==> config.mk <==
export PLATFORM = ihp-sg13g2
export DESIGN_NAME = pipeline_hazard_ctrl
export DESIGN_NICKNAME = d
export VERILOG_FILES = /design/src/rtl/pipe_ctrl_pkg.sv /design/src/rtl/pipeline_hazard_ctrl_fwd_sel.sv /design/src/rtl/pipeline_hazard_ctrl.sv
export SDC_FILE = /design/constraint.sdc
export NUM_CORES = 1
export LEC_CHECK = 0
export ABC_CLOCK_PERIOD_IN_PS = 2000
export CAP_MARGIN = 15
export CORE_MARGIN = 24
export CORE_UTILIZATION = 45
export CTS_BUF_LIST = sg13g2_buf_8
export DETAILED_ROUTE_END_ITERATION = 10
export DONT_BUFFER_PORTS = 1
export PLACE_DENSITY_LB_ADDON = 0.08
export SYNTH_ARGS = -nofsm -noshare
export SYNTH_HDL_FRONTEND = slang
export SYNTH_HIERARCHICAL = 1
export SYNTH_SLANG_ARGS = --single-unit
==> constraint.sdc <==
create_clock -name clk -period 2 [get_ports clk]
set_input_delay 0.3 -clock clk [delete_from_list [all_inputs] [get_ports clk]]
set_output_delay 0.3 -clock clk [all_outputs]
set_load 0.005 [all_outputs]
==> src/rtl/pipe_ctrl_pkg.sv <==
// rtl/pipe_ctrl_pkg.sv - shared encodings for the pipeline hazard controller
package pipe_ctrl_pkg;

    // ALU operand source selects
    localparam logic [1:0] FWD_REG   = 2'b00;
    localparam logic [1:0] FWD_EXMEM = 2'b01;
    localparam logic [1:0] FWD_MEMWB = 2'b10;

    // Hazard FSM state encodings
    localparam logic [1:0] ST_RUN      = 2'b00;
    localparam logic [1:0] ST_LU_STALL = 2'b01;
    localparam logic [1:0] ST_MEM_WAIT = 2'b10;
    localparam logic [1:0] ST_HALT     = 2'b11;

    // Stage-register control bundle
    typedef struct packed {
        logic pc_en;
        logic ifid_en;
        logic idex_en;
        logic exmem_en;
        logic memwb_en;
        logic ifid_clr;
        logic idex_clr;
        logic exmem_clr;
    } stage_ctrl_t;

    // Canned control patterns: {enables[4:0], clears[2:0]}
    localparam stage_ctrl_t CTRL_FLOW   = 8'b11111_000; // normal advance
    localparam stage_ctrl_t CTRL_FREEZE = 8'b00000_000; // hold everything
    localparam stage_ctrl_t CTRL_FLUSH  = 8'b11111_111; // taken branch, three bubbles
    localparam stage_ctrl_t CTRL_LU     = 8'b00111_010; // hold PC and IF/ID, bubble into EX
    localparam stage_ctrl_t CTRL_RESET  = 8'b00000_111; // held while reset is asserted

endpackage

==> src/rtl/pipeline_hazard_ctrl_fwd_sel.sv <==
// rtl/pipeline_hazard_ctrl_fwd_sel.sv - forwarding select for one EX source operand
module fwd_sel #(
    parameter int RA_W = 5
) (
    input  logic [RA_W-1:0] src,
    input  logic [RA_W-1:0] mem_dst,
    input  logic            mem_regwr,
    input  logic [RA_W-1:0] wb_dst,
    input  logic            wb_regwr,
    output logic [1:0]      sel
);
    import pipe_ctrl_pkg::*;

    // Youngest producer (EX/MEM) wins over MEM/WB; $0 is hardwired zero so never forwarded
    always_comb begin
        sel = FWD_REG;
        if (mem_regwr && (mem_dst != '0) && (mem_dst == src)) begin
            sel = FWD_EXMEM;
        end else if (wb_regwr && (wb_dst != '0) && (wb_dst == src)) begin
            sel = FWD_MEMWB;
        end
    end

endmodule

==> src/rtl/pipeline_hazard_ctrl.sv <==
// rtl/pipeline_hazard_ctrl.sv - stall/flush/freeze and forwarding control for the 5-stage pipeline
module pipeline_hazard_ctrl #(
    parameter int RA_W        = 5,
    parameter int CNT_W       = 16,
    parameter int MEM_TIMEOUT = 8
) (
    input  logic             clk,
    input  logic             reset,
    input  logic [RA_W-1:0]  id_rs,
    input  logic [RA_W-1:0]  id_rt,
    input  logic             id_uses_rt,
    input  logic [RA_W-1:0]  ex_rs,
    input  logic [RA_W-1:0]  ex_rt,
    input  logic [RA_W-1:0]  ex_dst,
    input  logic             ex_regwr,
    input  logic             ex_memrd,
    input  logic [RA_W-1:0]  mem_dst,
    input  logic             mem_regwr,
    input  logic [RA_W-1:0]  wb_dst,
    input  logic             wb_regwr,
    input  logic             branch_taken,
    input  logic             dmem_req,
    input  logic             dmem_ready,
    output logic             pc_en,
    output logic             ifid_en,
    output logic             idex_en,
    output logic             exmem_en,
    output logic             memwb_en,
    output logic             ifid_clr,
    output logic             idex_clr,
    output logic             exmem_clr,
    output logic [1:0]       fwd_a,
    output logic [1:0]       fwd_b,
    output logic [CNT_W-1:0] stall_cnt,
    output logic [CNT_W-1:0] flush_cnt,
    output logic             mem_err
);
    import pipe_ctrl_pkg::*;

    localparam logic [8:0] TIMEOUT_V = 9'(MEM_TIMEOUT);

    logic [1:0]  state;
    logic [1:0]  state_nxt;
    logic [7:0]  wait_cnt;
    logic [8:0]  wait_cnt_inc;
    logic        mem_wait;
    logic        lu_hazard;
    logic        wait_inc;
    logic        wait_clr;
    logic        timeout;
    logic        flush_evt;
    logic        stall_evt;
    stage_ctrl_t ctrl;
    stage_ctrl_t ctrl_out;
    logic [1:0]  sel_a;
    logic [1:0]  sel_b;

    fwd_sel #(.RA_W(RA_W)) u_fwd_a (
        .src       (ex_rs),
        .mem_dst   (mem_dst),
        .mem_regwr (mem_regwr),
        .wb_dst    (wb_dst),
        .wb_regwr  (wb_regwr),
        .sel       (sel_a)
    );

    fwd_sel #(.RA_W(RA_W)) u_fwd_b (
        .src       (ex_rt),
        .mem_dst   (mem_dst),
        .mem_regwr (mem_regwr),
        .wb_dst    (wb_dst),
        .wb_regwr  (wb_regwr),
        .sel       (sel_b)
    );

    assign mem_wait     = dmem_req && !dmem_ready;
    assign wait_cnt_inc = {1'b0, wait_cnt} + 9'd1;
    assign lu_hazard    = ex_memrd && ex_regwr && (ex_dst != '0) &&
                          ((ex_dst == id_rs) || (id_uses_rt && (ex_dst == id_rt)));

    // Next-state and control decode: HALT > memory wait > branch flush > load-use
    always_comb begin
        ctrl      = CTRL_FLOW;
        state_nxt = state;
        wait_inc  = 1'b0;
        wait_clr  = 1'b0;
        timeout   = 1'b0;
        flush_evt = 1'b0;
        stall_evt = 1'b0;
        if (state == ST_HALT) begin
            ctrl      = CTRL_FREEZE;
            state_nxt = ST_HALT;
        end else if (mem_wait) begin
            ctrl      = CTRL_FREEZE;
            state_nxt = ST_MEM_WAIT;
            wait_inc  = 1'b1;
            if (wait_cnt_inc >= TIMEOUT_V) begin
                timeout   = 1'b1;
                state_nxt = ST_HALT;
            end
        end else begin
            // Leaving MEM_WAIT (or never in it): pipeline flows, a branch here is still honoured
            wait_clr  = 1'b1;
            state_nxt = ST_RUN;
            if (branch_taken) begin
                ctrl      = CTRL_FLUSH;
                flush_evt = 1'b1;
            end else if ((state == ST_RUN) && lu_hazard) begin
                ctrl      = CTRL_LU;
                stall_evt = 1'b1;
                state_nxt = ST_LU_STALL;
            end
        end
    end

    // Reset overrides all stage controls and parks forwarding on the register path
    always_comb begin
        ctrl_out = ctrl;
        fwd_a    = sel_a;
        fwd_b    = sel_b;
        if (!reset) begin
            ctrl_out = CTRL_RESET;
            fwd_a    = FWD_REG;
            fwd_b    = FWD_REG;
        end
    end

    assign pc_en     = ctrl_out.pc_en;
    assign ifid_en   = ctrl_out.ifid_en;
    assign idex_en   = ctrl_out.idex_en;
    assign exmem_en  = ctrl_out.exmem_en;
    assign memwb_en  = ctrl_out.memwb_en;
    assign ifid_clr  = ctrl_out.ifid_clr;
    assign idex_clr  = ctrl_out.idex_clr;
    assign exmem_clr = ctrl_out.exmem_clr;

    // FSM state register
    always_ff @(posedge clk or negedge reset) begin
        if (!reset) begin
            state <= ST_RUN;
        end else begin
            state <= state_nxt;
        end
    end

    // Consecutive dmem wait cycles; frozen once halted
    always_ff @(posedge clk or negedge reset) begin
        if (!reset) begin
            wait_cnt <= '0;
        end else if (wait_clr) begin
            wait_cnt <= '0;
        end else if (wait_inc) begin
            wait_cnt <= wait_cnt_inc[7:0];
        end
    end

    // Sticky timeout flag, cleared only by reset
    always_ff @(posedge clk or negedge reset) begin
        if (!reset) begin
            mem_err <= 1'b0;
        end else if (timeout) begin
            mem_err <= 1'b1;
        end
    end

    // Load-use stall counter, saturating
    always_ff @(posedge clk or negedge reset) begin
        if (!reset) begin
            stall_cnt <= '0;
        end else if (stall_evt && (stall_cnt != '1)) begin
            stall_cnt <= stall_cnt + 1'b1;
        end
    end

    // Taken-branch flush counter, saturating
    always_ff @(posedge clk or negedge reset) begin
        if (!reset) begin
            flush_cnt <= '0;
        end else if (flush_evt && (flush_cnt != '1)) begin
            flush_cnt <= flush_cnt + 1'b1;
        end
    end

endmodule
==> results of run 1 <==
[layer usage]
metal   routed length [um]  vias up  part of all wire  global-route usage
Metal5                   0        -                 0                   0
Metal4                  95        0             0.011                   0
Metal3                3660       14              0.41              0.0811
Metal2                5140      884              0.58               0.151
Metal1                   -     1018                 -                   -
[cell families after synthesis]
family / Yosys count / synth area share
AO/OA/AOI/OAI: 27 / 0.0612
XOR/XNOR: 51 / 0.160
AND/OR/NAND/NOR: 132 / 0.285
flip-flops: 43 / 0.456
buffers and inverters: 19 / 0.0294
multiplexers: 2 / 0.00785
[worst max-delay path by stage]
stage	start	endpoint	slack (ns)	cells after the start
2_1_floorplan	ex_dst[0]	pc_en	0.65	8
3_3_place_gp	dmem_ready	flush_cnt[10]	0.55	6
3_5_place_dp	dmem_ready	flush_cnt[10]	0.50	6
4_1_cts	state[0]	idex_clr	0.55	6
5_1_grt	flush_cnt[0]	flush_cnt[10]	0.44	5
6_report	state[0]	idex_clr	0.56	6
[flip-flops by register name, summed over array words and instances, names as in the netlist]
register   count
flush_cnt     16
mem_err        1
stall_cnt     16
state          2
wait_cnt       8
[stage by stage]
step | area [um2] | worst slack [ns] | power, mW | cells
6_report | 4820 | 0.563 | 2.02 | 285
5_1_grt | 4820 | 0.443 | 2.10 | 285
4_1_cts | 4820 | 0.554 | 2.04 | 285
3_5_place_dp | 4580 | 0.504 | 1.47 | 271
3_3_place_gp | 4580 | 0.552 | 1.47 | 271
2_1_floorplan | 4620 | 0.649 | 1.43 | 274
[area by class of cell]
class                   instances  area share
clock inverters                 5     0.00564
flip-flops and latches         43       0.437
multi-input cells             212       0.493
repair buffers                  7      0.0105
clock buffers                   9      0.0440
inverters                       9      0.0102
[critical path: stages, from the launching register on]
cell and delay (ns):
dfrbpq_1 0.19, nor3_1 0.15, nand4_1 0.13, nand2b_1 0.16, buf_1 0.16, nor2_1 0.07, or2_1 0.09
[synth_stat cells, drive strengths merged]
library cell  instances
dfrbpq               43
xor2                 35
nor3                 20
nand2                19
nor4                 19
xnor2                16
nand3                13
nand4                12
nor2                 12
buf                  10
a21o                  9
and2                  9
inv                   9
o21ai                 9
nand2b                8
a21oi                 6
and4                  6
or2                   5
and3                  4
a22oi                 3
mux2                  2
nor2b                 2
or3                   2
nand3b                1
[report_power, final]
group	total, mW	switching [mW]	internal, mW
logic	0.129	0.0591	0.0696
clock network	0.561	0.223	0.338
registers	1.33	0.0683	1.26
==> summary.txt, run 1 <==
run status: finished, final reports clean
Filler Cells Inserted: 586
gpl congestion: 0.510
Seq cells post-synth: 43
Synth area leader: dfrbpq_1
Yosys cell types: 30
Remaining DRCs: 0
CP arrival: 1.14 ns
layout cell share with drive strength beyond 1: 0.0632
Vias/cell: 6.72
post-route setup TNS: 0 ns
minimum clock period: 1.44 ns
Clock Path Buffers: 2
wire per inst: 31.2 um
commonest non-fill, non-tap cell in the layout: dfrbpq_1
RSZ-0062 raised after global routing: false
reg2reg setup slack: 0.63 ns
largest net degree at the start of global routing: 50
Max Cap Viol: 0
crit-path max FO: 7
max frequency: 0.696 GHz
Synth-to-Final Area Change: 4.40%
Final Hold Fails: 0
dpl hpwl: 7.04 mm
DIE WIDTH: 149 um
Crit. End Element: primary output
total routed wirelength: 8.90 mm
number of global-route vias before repair: 1,956
CTS buffer count: 9
initial drt markers: 119
Slew Limit Fails: 0
period utilisation layout: 0.718
first-pass GRT wire length: 13.6 mm
starting density of the core: 0.464
Post-CTS Setup Bufs: 0
CP startpoint kind: register
IO Pins: 90
die area: 22,300 um2
clk root buf: buf_8
tap cells: 0
Skew-Pair Late Insertion Delay: 0.17 ns
First-pass DRT Iterations: 4
CTS H-tree lvls: 3
initial antenna violation count: 0
r2r endpoint: flush_cnt[10]
FF/Latch Area: 2110 um2
synthesized net count: 319
Reg-to-Reg Start: flush_cnt[0]
GRT overflow: 0
Hold Path Class: primary input to async pin
gr usage total: 0.0560
post-synth top area share: 0.456
post-CTS sizing: 0
Slew headroom: 0.891
critical path class: register to primary output
Hold Slack: 0.232 ns
Worst R2R Path Depth: 5
leakage: 338 nW
die span in y: 149 um
Synth Cell Area: 4620 um2
P per Cell Area: 418 nW/um2
syn avg cell area: 16.9 um2
Multi-input gate area: 2380 um2
Port Buffers: 0
clock skew: 0.00364 ns
via count: 1,916
synth top area cells: dfrbpq_1 (46%), xor2_1 (11%), xnor2_1 (5.0%), nor4_1 (4.0%), nand2_1 (3.0%)
most frequent cells in the layout: dfrbpq_1 (43), xor2_1 (35), nand2_1 (19)
Seq/Total Area, Yosys: 0.456
Gate Count Post-Synth: 274
Least-Margin Pin Slew: 0.273 ns
CTS sink cnt: 43
Worst VDD drop: 3270 uV
Setup Viol. Count Final: 0
core area: 9950 um2
site row count: 26
nets: 327
# hold bufs at CTS: 0
Final ANT Viol Nets: 0
CTS clk-pin slew, worst paths: 0.03 ns
Synthesis Warnings: 5
ant diodes: 0
TritonCTS clock tree: built
CP required: 1.70 ns
max-fanout violation count: 0
final core utilization: 0.485
Power figures use the tool's default switching activity.
==> run 2: changes to the inputs <==
ABC_CLOCK_PERIOD_IN_PS = 1300   (was 2000)
clock period = 1.3 ns   (was 2 ns; I/O delays follow)
==> summary.txt, run 2 (synthesis gave the netlist of run 1 again) <==
Remaining DRCs: 0 (unchanged)
tap cells: 0 (unchanged)
die span in y: 149 um (unchanged)
first-pass GRT wire length: 13.7 mm (+0.58%)
gpl congestion: 0.516 (+1.0%)
die area: 22,300 um2 (unchanged)
Crit. End Element: primary output
# hold bufs at CTS: 0 (unchanged)
CP arrival: 1.01 ns (-0.13 ns)
reg2reg setup slack: 0.10 ns (-0.53 ns)
CP startpoint kind: register
number of global-route vias before repair: 2,016 (+3.1%)
CTS clk-pin slew, worst paths: 0.03 ns (about the same)
via count: 1,995 (+4.1%)
NetSw: 0.562 mW (+60%)
switching portion of total power: 0.178 (+0.00435)
final instance area: 5030 um2 (+4.2%)
leakage: 328 nW (-3.1%)
r2r endpoint: flush_cnt[5]
DIE WIDTH: 149 um (unchanged)
run status: finished, final reports clean
site row count: 26 (unchanged)
Reg-to-Reg Start: flush_cnt[2]
CP required: 1.11 ns (-0.59 ns)
commonest non-fill, non-tap cell in the layout: dfrbpq_1
Final ANT Viol Nets: 0 (unchanged)
CTS buffer count: 9 (unchanged)
IO Pins: 90 (unchanged)
minimum clock period: 1.21 ns
critical path class: register to primary output
Setup Viol. Count Final: 0 (unchanged)
clock skew: 0.00259 ns (-0.00105 ns)
dpl hpwl: 7.29 mm (+3.5%)
RSZ-0062 raised after global routing: false
ant diodes: 0 (unchanged)
Hold Path Class: primary input to async pin
CTS H-tree lvls: 3 (unchanged)
layout cell share with drive strength beyond 1: 0.0841 (+0.0210)
P per Cell Area: 627 nW/um2 (+50%)
gr usage total: 0.0562 (+0.000136)
area post-placement: 4760 um2 (+3.8%)
Clock Path Buffers: 2 (unchanged)
Flop pwr share: 0.631 (-0.027)
post-route setup TNS: 0 ns (unchanged)
TritonCTS clock tree: built
Slew Limit Fails: 0 (unchanged)
internal power: 2.59 mW (+56%)
Skew-Pair Late Insertion Delay: 0.17 ns (about the same)
Final Hold Fails: 0 (unchanged)
Synth-to-Final Area Change: 8.79%
Worst VDD drop: 7220 uV (+120%)
Crit path max-delay family: simple AND/OR/NAND/NOR gates
clock network power share: 0.276 (-0.002)
clk root buf: buf_8
GRT overflow: 0 (unchanged)
total routed wirelength: 9.11 mm (+2.3%)
most frequent cells in the layout: dfrbpq_1 (43), xor2_1 (35), buf_1 (25)
Largest regs: flush_cnt: 16 flops, stall_cnt: 16 flops, wait_cnt: 8 flops
Crit path buffers/inverters: 1 (unchanged)
crit-path max FO: 8 (+1)
part of the power in combinational logic: 0.093 (+0.029)
Slew headroom: 0.920 (+0.0293)
worst-path cell chain: nor3_2, nand4_1, nand2b_2, buf_2, nor2_1, or2_1
Vias/cell: 6.46 (-4.0%)
crit path launch: state[0]
max frequency: 0.830 GHz
period utilisation layout: 0.927
max-fanout violation count: 0 (unchanged)
CTS sink cnt: 43 (unchanged)
CP Capture Point: idex_clr
initial antenna violation count: 0 (unchanged)
Max Cap Viol: 0 (unchanged)
Port Buffers: 0 (unchanged)
starting density of the core: 0.464 (unchanged)
largest net degree at the start of global routing: 50 (unchanged)
critical path depth: 6 (unchanged)
initial drt markers: 118 (-0.84%)
core area: 9950 um2 (unchanged)
Least-Margin Pin Slew: 0.200 ns (-0.0735 ns)
CP max-delay cell: dfrbpq_1
Worst R2R Path Depth: 7 (+2)
wire per inst: 29.5 um (-5.6%)
max incr delay on CP: 0.19 ns (about the same)
nets: 351 (+7.3%)
First-pass DRT Iterations: 4 (unchanged)
==> run 2: cell types whose count changed in the layout (fill, tap and decap cells not counted) <==
cell,before,now
nand2b_2,0,1
nor3_2,5,6
buf_2,0,5
buf_1,7,25
nand2b_1,8,7
nor3_1,15,14
buf_4,0,1
==> run 2: power groups by stage <==
stage,clock network (mW),logic (mW),registers [mW]
2_1_floorplan,0,0.176,2.02
3_3_place_gp,0,0.296,2.01
3_5_place_dp,0,0.295,2.01
4_1_cts,0.899,0.298,1.99
5_1_grt,0.953,0.330,2.00
6_report,0.872,0.292,1.99
==> run 2: layout make-up <==
type                    instances  area [um2]
fillers                       580        4930
multi-input cells             212        2390
flip-flops and latches         43        2110
repair buffers                 31         241
clock buffers                   9         212
inverters                       9        49.0
clock inverters                 5        27.2
==> run 2: per-layer routing <==
layer,GRT usage,wire length [um],part of all wire
Metal2,0.149,5220,0.57
Metal3,0.0837,3740,0.41
Metal4,0,147,0.016
Metal5,0,0,0
==> run 2: how the worst min path moves through the flow <==
stage                       start       endpoint  slack, ns  cells past startpoint
floorplan                 mem_err        mem_err       0.27                      1
global placement    stall_cnt[13]  stall_cnt[13]       0.30                      1
detailed placement  stall_cnt[13]  stall_cnt[13]       0.30                      1
CTS                         reset   flush_cnt[1]       0.17                      0
global route                reset   flush_cnt[9]       0.14                      0
finish                      reset   flush_cnt[1]       0.13                      0
==> run 2: what timing repair did <==
action / 4_1_cts / 5_1_grt
gates resized for setup: 1 / 2
setup buffers: 0 / 1
endpoints found under the setup margin: 1 / 3
pin swaps: 0 / 1
==> run 2: through the flow <==
step | setup slack (ns) | instances | total power [mW] | hold WS, ns | util
after detailed placement | 0.0569 | 294 | 2.30 | 0.301 | 0.478
final | 0.0946 | 309 | 3.15 | 0.128 | 0.505
after global placement | 0.0736 | 294 | 2.30 | 0.299 | 0.478
after floorplan | 0.0870 | 274 | 2.20 | 0.271 | -
after CTS | 0.0195 | 308 | 3.19 | 0.166 | 0.502
after global routing | 0.00405 | 309 | 3.28 | 0.136 | 0.505
==> run 3: changes to the inputs <==
CORE_MARGIN = not set   (was 24)
==> summary.txt, run 3 (synthesis gave the netlist of run 1 again) <==
# hold bufs at CTS: 0 (unchanged)
Final ANT Viol Nets: 0 (unchanged)
Slew headroom: 0.919 (-0.00162)
tap cells: 0 (unchanged)
part of the power in combinational logic: 0.092 (about the same)
Final Hold Fails: 0 (unchanged)
IO Pins: 90 (unchanged)
CP arrival: 1.28 ns (+0.27 ns)
clock network power share: 0.275 (about the same)
Synth-to-Final Area Change: 9.62%
CP required: 1.35 ns (+0.24 ns)
clk root buf: buf_8
Remaining DRCs: 0 (unchanged)
Largest regs: flush_cnt: 16 flops, stall_cnt: 16 flops, wait_cnt: 8 flops
die area: 18,600 um2 (-17%)
period utilisation layout: 0.945 (+0.0182)
gr usage total: 0.0669 (+0.0108)
starting density of the core: 0.466 (+0.00221)
wire per inst: 27.9 um (-5.4%)
crit-path max FO: 5 (-3)
Crit. End Element: register
First-pass DRT Iterations: 5 (+1)
core area: 9910 um2 (-0.47%)
Vias/cell: 6.49 (+0.53%)
Port Buffers: 0 (unchanged)
Non-Filler Instances: 316 (+2.3%)
initial antenna violation count: 0 (unchanged)
clock skew: 0.00209 ns (-0.000504 ns)
CP startpoint kind: register
CTS H-tree lvls: 3 (unchanged)
switching portion of total power: 0.177 (-0.00152)
run status: finished, final reports clean
commonest non-fill, non-tap cell in the layout: dfrbpq_1
Setup Viol. Count Final: 0 (unchanged)
via count: 2,051 (+2.8%)
minimum clock period: 1.23 ns (+0.0237 ns)
Worst VDD drop: 6800 uV (-5.9%)
Clock Path Buffers: 2 (unchanged)
gpl congestion: 0.579 (+12%)
Flop pwr share: 0.633 (+0.002)
initial drt markers: 86 (-27%)
total routed wirelength: 8.81 mm (-3.3%)
final setup margin: 0.0710 ns (-0.0237 ns)
most frequent cells in the layout: dfrbpq_1 (43), buf_1 (36), xor2_1 (35)
TritonCTS clock tree: built
largest net degree at the start of global routing: 50 (unchanged)
Skew-Pair Late Insertion Delay: 0.17 ns (about the same)
first-pass GRT wire length: 13.7 mm (+0.16%)
nets: 358 (+2.0%)
Max Cap Viol: 0 (unchanged)
Least-Margin Pin Slew: 0.204 ns (+0.00405 ns)
placed cells: 298 (+1.4%)
number of global-route vias before repair: 2,086 (+3.5%)
NetSw: 0.556 mW (-1.1%)
CTS buffer count: 9 (unchanged)
max-fanout violation count: 0 (unchanged)
GRT overflow: 0 (unchanged)
DIE WIDTH: 136 um (-8.7%)
site row count: 26 (unchanged)
dpl hpwl: 6.75 mm (-7.4%)
Slew Limit Fails: 0 (unchanged)
die span in y: 136 um (-8.7%)
post-place setup slack: 0.0357 ns (-0.0212 ns)
CTS sink cnt: 43 (unchanged)
max frequency: 0.814 GHz (-1.9%)
P per Cell Area: 621 nW/um2 (-0.97%)
layout cell share with drive strength beyond 1: 0.0696 (-0.0145)
internal power: 2.59 mW (about the same)
ant diodes: 0 (unchanged)
CTS clk-pin slew, worst paths: 0.03 ns (about the same)
Filler Cells Inserted: 584 (+0.69%)
Hold Path Class: primary input to async pin
critical path class: register to register
leakage: 322 nW (-1.8%)
run 3: layout make-up:
cell class	instances	area, um2	area share
multi-input combinational	212	2390	0.472
sequential	43	2110	0.416
timing repair buffer	38	279	0.0552
clock buffer	9	212	0.0419
inverter	9	49.0	0.00967
clock inverter	5	27.2	0.00537
run 3: final timing paths:
check                               from             to  slack [ns]  depth (start not counted)
max                         flush_cnt[3]   flush_cnt[9]        0.07                          6
min                                reset    wait_cnt[6]        0.12                          0
max reg2reg                 flush_cnt[3]   flush_cnt[9]        0.07                          6
min reg2reg                stall_cnt[13]  stall_cnt[13]        0.30                          1
max in group asynchronous          reset  stall_cnt[15]        1.14                          0
min in group clk                ex_memrd       state[0]        0.24                          3
run 3: per-layer routing:
layer	global-route usage	vias to the layer above	wire length (um)
Metal1	-	1084	-
Metal2	0.171	943	4940
Metal3	0.105	20	3800
Metal4	0	4	59
Metal5	0	-	11
run 3: per-stage QoR:
step / setup TNS [ns] / utilization / hold WS (ns) / total power [mW] / cell area [um2]
floorplan: 0 / - / 0.271 / 2.20 / 4620
global placement: 0 / 0.483 / 0.296 / 2.30 / 4780
detailed placement: 0 / 0.483 / 0.296 / 2.30 / 4780
CTS: 0 / 0.507 / 0.152 / 3.18 / 5020
global route: -0.0473 / 0.511 / 0.116 / 3.28 / 5070
finish: 0 / 0.511 / 0.121 / 3.15 / 5070
run 3: power by group through the flow:
stage,sequential [mW],clock (mW),combinational [mW]
after floorplan,2.02,0,0.176
after global placement,2.01,0,0.292
after detailed placement,2.01,0,0.290
after CTS,1.99,0.891,0.296
after global routing,2.00,0.943,0.330
final,1.99,0.866,0.290
run 3: repair_timing:
item | in CTS | in global routing
gates resized for setup | 1 | 2
endpoints found under the setup margin | 1 | 14
pin swaps | 0 | 1
setup buffers | 0 | 4
run 3: worst max-delay path: stages, from the launching register on:
cell and delay [ns]:
dfrbpq_1 0.18, and4_2 0.21, nand4_1 0.20, nor3_2 0.16, buf_2 0.13, nand3_1 0.11, xnor2_1 0.11
